<file path="src/rtl/clk_rst_seq.sv">
// clk_rst_seq: PLL bring-up sequencer and chip reset supervisor.
// Runs on the raw reference clock and holds the PLL in reset for a fixed window.
// It waits for lock with a timeout and retries a bounded number of times.
// Lock must stay stable for a qualification window before chip reset is released.
// Lock loss while running, and retry exhaustion, are reported with sticky flags.
//
// Interface notes:
//  - i_reset asserts asynchronously. It is expected to be released synchronously
//    to i_clk_ref by the board-level reset logic.
//  - i_locked is asynchronous to i_clk_ref and is passed through a 2-flop
//    synchroniser before the FSM uses it.
//  - i_sw_rst_req is a single-cycle request sampled on i_clk_ref, with no
//    acknowledge. Whenever it is high it takes precedence over every other
//    transition.
//  - Every output is a register that is updated in the same cycle as the state
//    register. o_seq_state therefore always matches the other outputs.
module clk_rst_seq #(
    parameter int PLL_RST_CYCLES = 16,
    parameter int LOCK_TIMEOUT   = 65536,
    parameter int STABLE_CYCLES  = 1024,
    parameter int MAX_RETRY      = 7,
    parameter int CNT_W          = 17,
    parameter int RETRY_W        = 3
) (
    input  logic               i_clk_ref,
    input  logic               i_reset,
    input  logic               i_locked,
    input  logic               i_sw_rst_req,
    output logic               o_pll_areset,
    output logic               o_chip_reset,
    output logic               o_lock_fail,
    output logic               o_lock_lost,
    output logic [RETRY_W-1:0] o_retry_cnt,
    output logic [2:0]         o_seq_state
);

    typedef enum logic [2:0] {
        ST_PLL_RST   = 3'd0,
        ST_WAIT_LOCK = 3'd1,
        ST_STABLE    = 3'd2,
        ST_RUN       = 3'd3,
        ST_FAIL      = 3'd4
    } seq_state_t;

    // Terminal counts. The counter starts at 0 in every state, so the last
    // count of each window is the cycle count minus one.
    localparam logic [CNT_W-1:0]   RST_LAST    = CNT_W'(PLL_RST_CYCLES - 1);
    localparam logic [CNT_W-1:0]   LOCK_LAST   = CNT_W'(LOCK_TIMEOUT - 1);
    localparam logic [CNT_W-1:0]   STABLE_LAST = CNT_W'(STABLE_CYCLES - 1);
    localparam logic [RETRY_W-1:0] RETRY_MAX   = RETRY_W'(MAX_RETRY);

    seq_state_t         r_state;
    logic [CNT_W-1:0]   r_cnt;
    logic [RETRY_W-1:0] r_retry_cnt;
    logic               r_pll_areset;
    logic               r_chip_reset;
    logic               r_lock_fail;
    logic               r_lock_lost;
    logic [1:0]         r_locked_sync;
    logic               w_locked_s;

    assign w_locked_s = r_locked_sync[1];

    // Two-flop synchroniser bringing the PLL lock indication into the clk_ref domain
    always_ff @(posedge i_clk_ref or posedge i_reset) begin
        if (i_reset) begin
            r_locked_sync <= 2'b00;
        end else begin
            r_locked_sync <= {r_locked_sync[0], i_locked};
        end
    end

    // Sequencer FSM with registered outputs; cnt is cleared on every state change
    always_ff @(posedge i_clk_ref or posedge i_reset) begin
        if (i_reset) begin
            r_state      <= ST_PLL_RST;
            r_cnt        <= '0;
            r_retry_cnt  <= '0;
            r_pll_areset <= 1'b1;
            r_chip_reset <= 1'b1;
            r_lock_fail  <= 1'b0;
            r_lock_lost  <= 1'b0;
        end else if (i_sw_rst_req) begin
            // A software restart overrides any timeout or lock loss in the same
            // cycle. It also restarts a PLL reset window that is already running.
            r_state      <= ST_PLL_RST;
            r_cnt        <= '0;
            r_retry_cnt  <= '0;
            r_pll_areset <= 1'b1;
            r_chip_reset <= 1'b1;
            r_lock_fail  <= 1'b0;
            r_lock_lost  <= 1'b0;
        end else begin
            case (r_state)
                ST_PLL_RST: begin
                    if (r_cnt == RST_LAST) begin
                        r_state      <= ST_WAIT_LOCK;
                        r_cnt        <= '0;
                        r_pll_areset <= 1'b0;
                    end else begin
                        r_cnt <= r_cnt + 1'b1;
                    end
                end
                ST_WAIT_LOCK: begin
                    if (w_locked_s) begin
                        // If lock arrives on the timeout cycle, lock wins.
                        r_state <= ST_STABLE;
                        r_cnt   <= '0;
                    end else if (r_cnt == LOCK_LAST) begin
                        r_cnt        <= '0;
                        r_pll_areset <= 1'b1;
                        if (r_retry_cnt < RETRY_MAX) begin
                            r_state     <= ST_PLL_RST;
                            r_retry_cnt <= r_retry_cnt + 1'b1;
                        end else begin
                            r_state     <= ST_FAIL;
                            r_lock_fail <= 1'b1;
                        end
                    end else begin
                        r_cnt <= r_cnt + 1'b1;
                    end
                end
                ST_STABLE: begin
                    if (!w_locked_s) begin
                        // A lock glitch opens a fresh timeout window. No retry is consumed.
                        r_state <= ST_WAIT_LOCK;
                        r_cnt   <= '0;
                    end else if (r_cnt == STABLE_LAST) begin
                        r_state      <= ST_RUN;
                        r_cnt        <= '0;
                        r_retry_cnt  <= '0;
                        r_chip_reset <= 1'b0;
                    end else begin
                        r_cnt <= r_cnt + 1'b1;
                    end
                end
                ST_RUN: begin
                    if (!w_locked_s) begin
                        r_state      <= ST_PLL_RST;
                        r_cnt        <= '0;
                        r_pll_areset <= 1'b1;
                        r_chip_reset <= 1'b1;
                        r_lock_lost  <= 1'b1;
                    end
                end
                ST_FAIL: begin
                    // Parked with the PLL held in reset until reset or sw_rst_req.
                    r_cnt        <= '0;
                    r_pll_areset <= 1'b1;
                    r_chip_reset <= 1'b1;
                    r_lock_fail  <= 1'b1;
                end
                default: begin
                    // An unused state code falls back to a full bring-up.
                    r_state      <= ST_PLL_RST;
                    r_cnt        <= '0;
                    r_pll_areset <= 1'b1;
                    r_chip_reset <= 1'b1;
                end
            endcase
        end
    end

    assign o_pll_areset = r_pll_areset;
    assign o_chip_reset = r_chip_reset;
    assign o_lock_fail  = r_lock_fail;
    assign o_lock_lost  = r_lock_lost;
    assign o_retry_cnt  = r_retry_cnt;
    assign o_seq_state  = r_state;

endmodule

</file>
<file path="config.mk">
export PLATFORM = ihp-sg13g2
export DESIGN_NAME = clk_rst_seq
export DESIGN_NICKNAME = d
export VERILOG_FILES = /design/src/rtl/clk_rst_seq.sv
export SDC_FILE = /design/constraint.sdc
export NUM_CORES = 1
export LEC_CHECK = 0
export BUFFER_PORTS_ARGS = -buffer_cell sg13g2_buf_2
export CAP_MARGIN = 25
export CORE_UTILIZATION = 45
export CTS_CLUSTER_DIAMETER = 200
export DETAILED_ROUTE_END_ITERATION = 7
export GPL_TIMING_DRIVEN = 1
export PLACE_DENSITY = 0.64
export SYNTH_ARGS = -nofsm -noshare
export SYNTH_HDL_FRONTEND = slang
export SYNTH_SLANG_ARGS = --single-unit
</file>
<file path="constraint.sdc">
create_clock -name i_clk_ref -period 2.22 [get_ports i_clk_ref]
set_input_delay 0.444 -clock i_clk_ref [delete_from_list [all_inputs] [get_ports i_clk_ref]]
set_output_delay 0.444 -clock i_clk_ref [all_outputs]
set_load 0.1 [all_outputs]
</file>
-- Word level (Yosys, flattened, before mapping)
Cells that the tools add are included.
Widths: inputs -> output; s select.
- output and inout port bits: 10
- register bits: 29
- bits of input ports: 4
- word-level logic and storage cells: 84
- $lt $le $gt $ge: 1
- $add $sub $neg: 2
- reductions and logical operators: 11
- equal/unequal tests: 21
- mux-type cells: 41
- operators by type and width (operator ; number):
    $mux 17 ; 7
    $pmux 17 s4 ; 1
    $mux 3 ; 14
    $ne 3x3->1 const B ; 8
    $add 17x1->17 const B ; 1
    $eq 17x10->1 const B ; 1
    $eq 17x16->1 const B ; 1
    $eq 17x4->1 const B ; 1
    $pmux 3 s5 ; 1
    $mux 1 ; 14
    $reduce_and 5->1 ; 2
    $ne 4x4->1 const B ; 2
    $reduce_and 4->1 ; 2
    $eq 3x2->1 const B ; 2
    $ne 2x2->1 const B ; 3
    $pmux 3 s2 ; 1
    $reduce_and 6->1 ; 1
    $reduce_bool 3->1 ; 2
    $pmux 1 s4 ; 1
    $add 3x1->3 const B ; 1
    $eq 3x1->1 const B ; 1
    $eq 3x3->1 const B ; 1
    $logic_not 3->1 ; 1
    $lt 3x3->1 const B ; 1
    6 further kinds ; 6

-- Longest topological paths before layout
Gate-level depths: netlist of the first run.
- depth after elaboration: 6
- gate-level depth with buffers: 7
- mapped depth without buffers: 5

-- Worst setup path before layout of the first run
OpenSTA, ideal clock, no wires.
- kind: reg2reg
- start point: register r_state[2], in the netlist o_seq_state[2]
- end point: register r_cnt[10]
- arrival: 1263 ps
- buffers on the path: 2
- setup time: 138 ps
- setup slack: 819 ps
- clock period less this slack: 1401 ps
- data required time: 2082 ps
- cell stages (with the launch flop): 8
- cells stage by stage: dfrbpq_1 > or2_1 > buf_1 > or2_1 > buf_1 > and2_1 > nand2b_1 > a221oi_1
- cells in the longest elaborated chain, start to end: 3
- elaborated cells on any way between the ends: 7
- those cells by class: eq/ne (4); mux (2); reduce/logical (1)
- ends and longest elaborated chain (what ; line ; text):
    start, declared ; 52 ; seq_state_t r_state;
    start signal, assigned ; 76 ; r_state <= ST_PLL_RST;
    start signal, assigned ; 86 ; r_state <= ST_PLL_RST;
    start signal, assigned ; 97 ; r_state <= ST_WAIT_LOCK;
    $eq 3x2->1 (tied with other cells) ; 94 ; case (r_state)
    $pmux 17 s4 ; 94 ;
    $mux 17 ; 83 ; end else if (i_sw_rst_req) begin
    end signal, assigned ; 101 ; r_cnt <= r_cnt + 1'b1;
    end signal, assigned ; 120 ; r_cnt <= r_cnt + 1'b1;
    end signal, assigned ; 134 ; r_cnt <= r_cnt + 1'b1;
    end, declared ; 53 ; logic [CNT_W-1:0] r_cnt;
Several ways; a longest one is shown, not always the timed one.
A chain may end at the register's enable or synchronous reset.

-- Worst setup path in the final report of the first run
- start point: register r_cnt[1]
- end point: register r_lock_fail, in the netlist o_lock_fail
- cells in the longest elaborated chain, start to end: 3
- ends and longest elaborated chain (what ; line ; text):
    $eq 17x16->1 ; 109 ; end else if (r_cnt == LOCK_LAST) begin
    $ne 3x3->1 (no source line) ; n/a ;
    $reduce_and 4->1 (no source line) ; n/a ;
    end signal, assigned ; 91 ; r_lock_fail <= 1'b0;
    end signal, assigned ; 117 ; r_lock_fail <= 1'b1;
    end signal, assigned ; 151 ; r_lock_fail <= 1'b1;
    end, declared ; 57 ; logic r_lock_fail;
Every way passes these cells.

==> reports/results.tsv, run 1 <==
stage	metric	value	unit
setup_path	critical_path_required	2310	ps
sta	finalCritPeriodShare	68.2	%
floorplan	rows	21	
min_path	hold_class	reg -> reg	
sta	rsz0062_at_grt	false	
floorplan	dieArea	13500	sq um
sta	period_needed	1510	ps
sta	setup_viol	0	
clock_network	clk_latency	220	ps
logic_synthesis	synth_xor_area_share	2.93	%
layout	fin_cells	222	
placement	place.gp.congestion	0.472	
floorplan	num_tap_cells	0	
placement	portBuffers	13	
drt	wl_per_cell	22.3	um
logic_synthesis	avgSynthCellArea	15.2	sq um
clock_network	cts.sinks	29	
sta	tns	0	ps
setup_path	r2r-end	o_lock_fail	
clock_network	cts_root_buffer	buf_4	
logic_synthesis	post-synth-top-area-fraction	47.7	%
global_routing	grt_pass1_wl	8280	um
clock_network	clock_path_buffers	2	
global_routing	grt_use_total	5.46	%
layout	drive_gt1_share	11.7	%
drt	final_antenna_net_count	0	
sta	max_slew_margin	86.5	%
sta	slew_viol_final	0	
floorplan	core_area	6400	sq um
layout	area_growth	9.14	%
min_path	worstHoldStart	r_locked_sync[0]	
drt	drc	0	
clock_network	cts_hold_buf	0	
sta	finalClockSkew	5.68	ps
global_routing	grt_max_degree	9	
placement	hpwl	3780	um
drt	vias_per_cell	6.67	
clock_network	postCtsResizedCells	0	
layout	final_nets	225	
global_routing	grt_overflow	0	
global_routing	antenna_found_initial	0	
floorplan	die_x	116	um
power	leakage	209	nW
logic_synthesis	synthFlopType	dfrbpq_1	
logic_synthesis	synthMuxAreaShare	0	%
drt	vias	1481	
floorplan	start_util	46.5	%
logic_synthesis	synth_area	2980	sq um
logic_synthesis	synth_simple_gate_area_share	28.9	%
setup_path	path_max_fanout	7	
setup_path	reg2reg_from	r_cnt[1]	
status	outcome	finished clean	
logic_synthesis	synth_sequential_area_ratio	47.7	%
setup_path	endpoint_kind	flip-flop	
drt	wl	4950	um
placement	placedCellCount	210	
setup_path	r2r_slack	710	ps
logic_synthesis	yosys_register_bits	29	
logic_synthesis	syn_nets	200	
logic_synthesis	synth_compound_area_share	17.0	%
job	max-cap-violations	0	
clock_network	clk_pin_slew	40	ps
floorplan	io_pins	14	
logic_synthesis	synth_top_cell_by_area	dfrbpq_1	
logic_synthesis	synth_comb_area_leader	simple AND/OR/NAND/NOR gates	
logic_synthesis	synth.distinct_cells	26	
power	power.density	369	nW/um^2
layout	n_antenna_cell	0	
setup_path	critPathArrivalTime	1600	ps
clock_network	cts_buffers	9	
clock_network	cts_tree	done	
clock_network	postCtsSetupBuffers	0	
logic_synthesis	syn_inst	196	
drt	first_pass_iters	4	
drt	drt-initial-drc-count	61	
sta	fanout_violations	0	
setup_path	crit_type	reg -> reg	
sta	hold_viol	0	
global_routing	grt_pass1_vias	1429	
logic_synthesis	yosys.cell_count.top_type	dfrbpq_1	
power	ir_drop	0.00273	V
floorplan	die_h	116	um
min_path	holdPathEnd	r_locked_sync[1]	
clock_network	htreeDepth	3	
logic_synthesis	synth.area.top_cells	dfrbpq_1, o21ai_1, nand2_1, nor2_1, a21oi_1	
logic_synthesis	yosys-top-cells-count	dfrbpq_1, nand2_1, o21ai_1	
sta	worst_slew_pin_slew	339	ps
setup_path	crit_path_start_kind	flip-flop	
min_path	holdPathStages	0	
setup_path	rr_worst_depth	5	
logic_synthesis	yosysWarningCount	1	
sta	max_freq	0.661	GHz
==> cell usage in the layout, fill, tap and decap left out, drive strengths merged <==
master	count
dfrbpq	29
buf	29
nand2	22
o21ai	22
nor2	19
a21oi	16
inv	14
nand3	12
a21o	11
nand4	9
nor3	7
xor2	5
or2	4
nor4	4
nand2b	3
and3	3
nor2b	3
and2	3
or4	3
or3	1
and4	1
xnor2	1
a221oi	1
==> layer usage <==
| layer | global-route usage [%] | routed length, um | up-vias |
|---|---|---|---|
| Metal1 | - | - | 767 |
| Metal4 | 0 | 110 | 4 |
| Metal2 | 13.6 | 2570 | 678 |
| Metal5 | 0 | 10 | - |
| Metal3 | 8.82 | 2260 | 32 |
==> final cells by class <==
cell class / instances / area [sq um]
Multi-Input combinational cell: 150 / 1450
Clock inverter: 3 / 16.3
Clock buffer: 9 / 131
Inverter: 11 / 59.9
Timing Repair Buffer: 20 / 169
Fill cell: 379 / 3150
Sequential cell: 29 / 1420
==> through the flow <==
| step | hold WS, ps | instance area, sq um | utilization, % | power (W) | setup slack [ps] |
|---|---|---|---|---|---|
| 5_1_grt | 222 | 3250 | 50.8 | 0.00125 | 560 |
| 3_5_place_dp | 198 | 3100 | 48.5 | 0.000929 | 676 |
| 2_1_floorplan | 184 | 2980 | - | 0.000891 | 819 |
| 4_1_cts | 212 | 3250 | 50.8 | 0.00121 | 670 |
| 6_report | 209 | 3250 | 50.8 | 0.00120 | 707 |
| 3_3_place_gp | 190 | 3100 | 48.5 | 0.000925 | 683 |
==> report_power, final <==
group	switching, W	internal, W	total, W
Sequential	0.0000199	0.000738	0.000757
Clock	0.000126	0.000152	0.000278
Combinational	0.000119	0.0000440	0.000163
Total	0.000264	0.000933	0.00120
==> cells by family after synthesis <==
family,after synthesis
xor gates and xnor gates,6
and+or+nand+nor,94
DFF,29
AOI/OAI and AO/OA,50
buffers and inverters,17
==> worst max-delay path, cell delays in order (launching register included) <==
cell and delay [ps]:
dfrbpq_1 240, nand4_1 320, nor4_2 380, a21o_2 240, nand3_1 110, a21oi_1 100
==> how the worst max path moves through the flow <==
stage | from | endpoint | slack, ps | depth (start not counted)
2_1_floorplan | o_seq_state[2] | r_cnt[10] | 820 | 7
3_3_place_gp | r_cnt[1] | o_lock_fail | 680 | 5
5_1_grt | r_cnt[0] | o_seq_state[2] | 560 | 5
6_report | r_cnt[1] | o_lock_fail | 710 | 5
4_1_cts | r_cnt[1] | o_lock_fail | 670 | 5
3_5_place_dp | i_sw_rst_req | r_cnt[1] | 680 | 7
==> flip-flops by register name, indices dropped and copies added (netlist names) <==
| signal | cells |
|---|---|
| r_cnt | 17 |
| o_seq_state | 3 |
| o_chip_reset | 1 |
| o_pll_areset | 1 |
| o_lock_lost | 1 |
| o_lock_fail | 1 |
| r_locked_sync | 2 |
| o_retry_cnt | 3 |
(Power assumes the default switching activity.)
==> run 2: changes to the inputs <==
Settings changed: ABC_AREA from default to 1, PLACE_DENSITY 0.64 to 0.67.
Clock period 2.22 ns to 1.25 ns, I/O delays scaled along.
==> run 2 against run 1 <==
Effect of this change: the run now ends with negative setup slack unresolved; sequential share of layout area is 2.9 points lower; power is 130% higher; setup slack worse by 870 ps; combinational power grew to 4.5 times the previous value; critical path depth is 6 higher; hold slack worse by 87 ps; via count is 1.2% lower; clock power is 91% higher; global-route usage is 0.32 points higher.
==> reports/results.tsv, run 2 <==
stage	metric	value	unit
floorplan	die_h	114	um
global_routing	grt_use_total	5.78	%
clock_network	cts_root_buffer	buf_4	
power	clkPwrFrac	19.4	%
placement	hpwl	3680	um
logic_synthesis	synth.distinct_cells	20	
setup_path	critPathArrivalTime	1490	ps
floorplan	rows	20	
global_routing	top_usage_layer	Metal2	
status	violations	negative setup slack	
logic_synthesis	synth_top_cell_by_area	dfrbpq_1	
power	p_sw_share	30.0	%
logic_synthesis	post-synth-top-area-fraction	50.9	%
setup_path	endpoint_kind	flip-flop	
layout	fin_cells	277	
layout	final_nets	276	
power	power.internal	0.00192	W
power	ir_drop	0.00812	V
sta	rsz0062_at_grt	true	
global_routing	use_metal4	0	%
logic_synthesis	synth_sequential_area_ratio	50.9	%
clock_network	cts_tree	done	
setup_path	critical_path_required	1330	ps
sta	hold_viol	0	
setup_path	r2r_slack	-160	ps
logic_synthesis	yosys_register_bits	29	
logic_synthesis	yosys-top-cells-count	inv_1, nand2_1, dfrbpq_1	
floorplan	num_tap_cells	0	
sta	tns	-1150	ps
sta	worst_slew_pin_slew	220	ps
placement	place_ws	-202	ps
sta	setup_slack	-160	ps
clock_network	cts_hold_buf	0	
global_routing	antenna_found_initial	0	
setup_path	path_max_fanout	6	
sta	finalClockSkew	7.45	ps
layout	top_register	r_cnt	
power	leakage	164	nW
global_routing	grt_pass1_vias	1491	
drt	vias	1463	
drt	wl_per_cell	17.2	um
global_routing	grt_overflow	0	
placement	place.gp.congestion	0.474	
global_routing	metal3_usage	9.62	%
floorplan	io_pins	14	
sta	finalCritPeriodShare	113	%
setup_path	rr_worst_depth	11	
global_routing	grtUsagemetal2	14.0	%
power	pwr-share-comb	26.7	%
status	outcome	finished with violations	
layout	layout_common_cells	buf_1, inv_1, nand2_1	
drt	final_antenna_net_count	0	
job	max-cap-violations	0	
sta	max_slew_margin	91.2	%
floorplan	die_x	114	um
clock_network	clk_pin_slew	40	ps
drt	wl	4760	um
power	pwr-share-seq	53.9	%
logic_synthesis	syn_inst	200	
drt	drc	0	
clock_network	cts.sinks	29	
setup_path	crit_path_start_kind	flip-flop	
clock_network	clk_latency	220	ps
sta	hold_ws	122	ps
drt	drt-initial-drc-count	94	
logic_synthesis	syn_nets	204	
layout	area_growth	25.9	%
layout	layout_commonest_cell	buf_1	
logic_synthesis	synthFlopType	dfrbpq_1	
placement	portBuffers	13	
floorplan	core_area	5910	sq um
placement	placedCellCount	254	
global_routing	grt_pass1_wl	8180	um
layout	drive_gt1_share	20.2	%
sta	max_freq	0.709	GHz
logic_synthesis	synth_area	2790	sq um
layout	largest_reg_flops	17	
min_path	hold_class	in -> reg	
power	power.density	781	nW/um^2
setup_path	endpoint	o_retry_cnt[1]	
sta	period_needed	1410	ps
sta	fanout_violations	0	
power	p_switching	0.000823	W
setup_path	reg2reg_from	r_cnt[1]	
clock_network	cts_buffers	9	
drt	first_pass_iters	4	
clock_network	clock_path_buffers	2	
global_routing	grt_max_degree	9	
clock_network	htreeDepth	3	
setup_path	worstSetupStartpoint	r_cnt[1]	
logic_synthesis	yosysWarningCount	1	
floorplan	dieArea	12900	sq um
floorplan	start_util	47.2	%
sta	setup_viol	9	
drt	vias_per_cell	5.28	
logic_synthesis	synth.area.top_cells	dfrbpq_1, nand2_1, nor2_1, inv_1, o21ai_1	
setup_path	r2r-end	o_retry_cnt[1]	
sta	slew_viol_final	0	
layout	n_antenna_cell	0	
setup_path	crit_type	reg -> reg	
logic_synthesis	avgSynthCellArea	14.0	sq um
run 2: changes by cell type in the layout (fill, tap and decap cells not counted), sizes merged, moves of 9 or more:
cell   change
buf       +46
inv       +23
nand2     +15
a21o      -11
nor2       +9
run 2: power groups by stage:
stage	Sequential [W]	Clock (W)	Combinational [W]
after CTS	0.00148	0.000554	0.000726
final	0.00148	0.000532	0.000734
after floorplan	0.00170	0	0.000322
after global placement	0.00149	0	0.000710
after global routing	0.00149	0.000589	0.000803
after detailed placement	0.00149	0	0.000717
run 2: per-stage QoR:
step	utilization [%]	cell area (sq um)	power (W)
after floorplan	-	2820	0.00203
after global placement	54.9	3250	0.00220
after detailed placement	54.9	3250	0.00221
after CTS	58.7	3470	0.00276
after global routing	59.4	3510	0.00288
final	59.4	3510	0.00274
run 2: what timing repair did:
action,in CTS,in global routing
pin swaps,1,3
gates resized for setup,3,8
setup buffers,5,2
setup endpoints to repair,9,15
run 2: logic make-up (layout without fill, tap and decap cells):
group | count (synthesis) | count (layout) | share of synthesized area [%]
buf+inv | 35 | 112 | 6.89
flops | 29 | 29 | 50.9
simple gates | 104 | 104 | 31.5
compound gates | 32 | 32 | 10.7
run 2: worst min path at each step:
stage,startpoint,endpoint,cells after the start
detailed placement,r_locked_sync[0],r_locked_sync[1],0
CTS,i_locked,r_locked_sync[0],1
global placement,r_locked_sync[0],r_locked_sync[1],0
floorplan,r_locked_sync[0],r_locked_sync[1],0
finish,i_locked,r_locked_sync[0],1
global route,i_locked,r_locked_sync[0],1
run 2: final cells by class:
class                      instances  area (sq um)
fill                             343          2400
sequential                        29          1430
multi-input combinational        136          1220
timing repair buffer              62           492
inverter                          34           189
clock buffer                      13           160
clock inverter                     3          16.3
run 2: layer usage:
metal   up-vias  routed length [um]
Metal1      817                   -
Metal4        0                 123
Metal2      622                2530
Metal5        -                   0
Metal3       24                2100
run 2: worst max-delay path: stages, from the launching register on:
cell	delay, ps
dfrbpq_2	190
nand2_2	50
nor2_2	70
nand3_1	110
nor3_2	100
nand3_1	120
nor3_2	100
nand3_1	120
o21ai_1	110
buf_2	110
nand2_2	90
o21ai_1	100
==> run 3: changes to the inputs <==
Settings changed: CELL_PAD_IN_SITES_DETAIL_PLACEMENT from default to 1, CELL_PAD_IN_SITES_GLOBAL_PLACEMENT from default to 1, CORE_UTILIZATION 45 to 42, CTS_BUF_LIST from default to sg13g2_buf_4, PLACE_DENSITY 0.67 to 0.78, TNS_END_PERCENT from default to 20.
==> run 3 against run 2 <==
Effect of this change: the flow still finishes with violations (negative setup slack); hold slack got worse by 6.9 ps; die area up 4.9%; setup slack worse by 20 ps; critical path type unchanged; clock-buffer cell count down 4; sequential power about the same; routed wire length increased by 28%; clock power barely moved; non-clock buffer count down 1.
==> reports/results.tsv, run 3 (synthesis results as in run 2) <==
stage	metric	value	unit
setup_path	reg2reg_from	r_cnt[1]	
status	outcome	finished with violations	
power	power.density	787	nW/um^2
clock_network	clock_path_buffers	2	
floorplan	core_area	6440	sq um
clock_network	cts_hold_buf	0	
drt	drc	0	
setup_path	crit_path_start_kind	flip-flop	
setup_path	rr_worst_depth	11	
drt	final_antenna_net_count	0	
sta	worst_slew_pin_slew	231	ps
drt	wl	6090	um
power	power.total	0.00278	W
min_path	holdPathStages	1	
sta	rsz0062_at_grt	true	
placement	portBuffers	13	
floorplan	dieArea	13600	sq um
global_routing	grt_use_total	6.79	%
clock_network	htreeDepth	3	
drt	vias	1556	
setup_path	r2r_slack	-180	ps
min_path	worstHoldStart	i_locked	
global_routing	grt_pass1_vias	1706	
setup_path	path_max_fanout	6	
global_routing	grt_overflow	0	
drt	first_pass_iters	4	
layout	drive_gt1_share	21.0	%
placement	place_ws	-214	ps
layout	layout_commonest_cell	buf_1	
sta	finalClockSkew	8.63	ps
placement	place.gp.congestion	0.481	
setup_path	endpoint_kind	flip-flop	
placement	placedCellCount	256	
layout	layout_common_cells	buf_1, inv_1, nand2_1	
setup_path	r2r-end	o_retry_cnt[0]	
power	ir_drop	0.0118	V
clock_network	clk_pin_slew	40	ps
floorplan	rows	21	
min_path	hold_class	in -> reg	
layout	top_register	r_cnt	
job	max-cap-violations	0	
placement	hpwl	4640	um
layout	largest_reg_flops	17	
status	violations	negative setup slack	
global_routing	grt_pass1_wl	10400	um
clock_network	cts.sinks	29	
global_routing	antenna_found_initial	0	
global_routing	grt_max_degree	9	
sta	period_needed	1430	ps
sta	setup_slack	-180	ps
drt	vias_per_cell	5.64	
floorplan	die_h	117	um
setup_path	crit_type	reg -> reg	
sta	max_slew_margin	90.8	%
sta	fanout_violations	0	
clock_network	cts_tree	done	
min_path	holdPathEnd	r_locked_sync[0]	
layout	fin_cells	276	
floorplan	io_pins	14	
layout	n_antenna_cell	0	
setup_path	critPathArrivalTime	1520	ps
clock_network	cts_root_buffer	buf_4	
sta	finalCritPeriodShare	114	%
layout	final_nets	275	
floorplan	num_tap_cells	0	
drt	drt-initial-drc-count	129	
power	leakage	165	nW
layout	num-fill-cells	484	
layout	area_growth	26.5	%
clock_network	clk_latency	230	ps
sta	slew_viol_final	0	
sta	max_freq	0.699	GHz
layout	finish.utilization	54.8	%
drt	wl_per_cell	22.0	um
sta	hold_viol	0	
sta	setup_viol	9	
floorplan	start_util	43.3	%
clock_network	cts_buffers	9	
setup_path	critical_path_required	1340	ps
floorplan	die_x	117	um
[run 3: metrics by stage]
step                hold WS [ps]  TNS (ps)  cell area [sq um]
finish                       115     -1220               3530
floorplan                    184     -1900               2810
CTS                          107     -1620               3510
detailed placement           196     -1550               3270
global placement             185      -817               3270
global route                93.0     -3160               3530
[run 3: timing repair]
action	CTS	global route
hold endpoints to repair	0	0
resized for setup	8	10
setup buffers	6	2
pin swaps	3	3
setup endpoints to repair	10	20
gates cloned	0	0
[run 3: metal layers]
| layer | share of wire [%] | GRT usage [%] | vias to the layer above | wire length [um] |
|---|---|---|---|---|
| Metal1 | - | - | 824 | - |
| Metal2 | 57 | 18.4 | 701 | 3490 |
| Metal3 | 39 | 9.53 | 31 | 2360 |
| Metal4 | 3.8 | 0.491 | 0 | 232 |
| Metal5 | 0 | 0 | - | 0 |
[run 3: final cells by class]
type	count	area (sq um)	area share, %
Clock buffer	9	131	3.70
Clock inverter	7	38.1	1.08
Inverter	34	189	5.34
Multi-Input combinational cell	136	1240	35.3
Sequential cell	29	1430	40.5
Timing Repair Buffer	61	499	14.1
[run 3: worst max-delay path by stage]
stage | start | endpoint | slack, ps | depth (start not counted)
global route | r_cnt[1] | o_retry_cnt[0] | -360 | 11
finish | r_cnt[1] | o_retry_cnt[0] | -180 | 11
floorplan | r_cnt[1] | o_retry_cnt[1] | -260 | 10
detailed placement | r_cnt[3] | o_lock_fail | -210 | 11
CTS | r_cnt[1] | o_lock_fail | -200 | 11
global placement | r_cnt[1] | o_lock_fail | -140 | 11
[run 3: power by group]
group	internal (W)	total, W	switching, W
logic	0.000200	0.000765	0.000565
clock network	0.000280	0.000535	0.000255
registers	0.00141	0.00148	0.0000632
[run 3: critical path, stage by stage, from the launching register on]
cell,delay (ps)
dfrbpq_1,190
nand2_2,60
nor2_2,70
nand3_1,110
nor3_2,100
nand3_1,130
nor3_2,100
nand3_1,110
o21ai_1,110
buf_2,120
nand2_2,100
o21ai_1,110
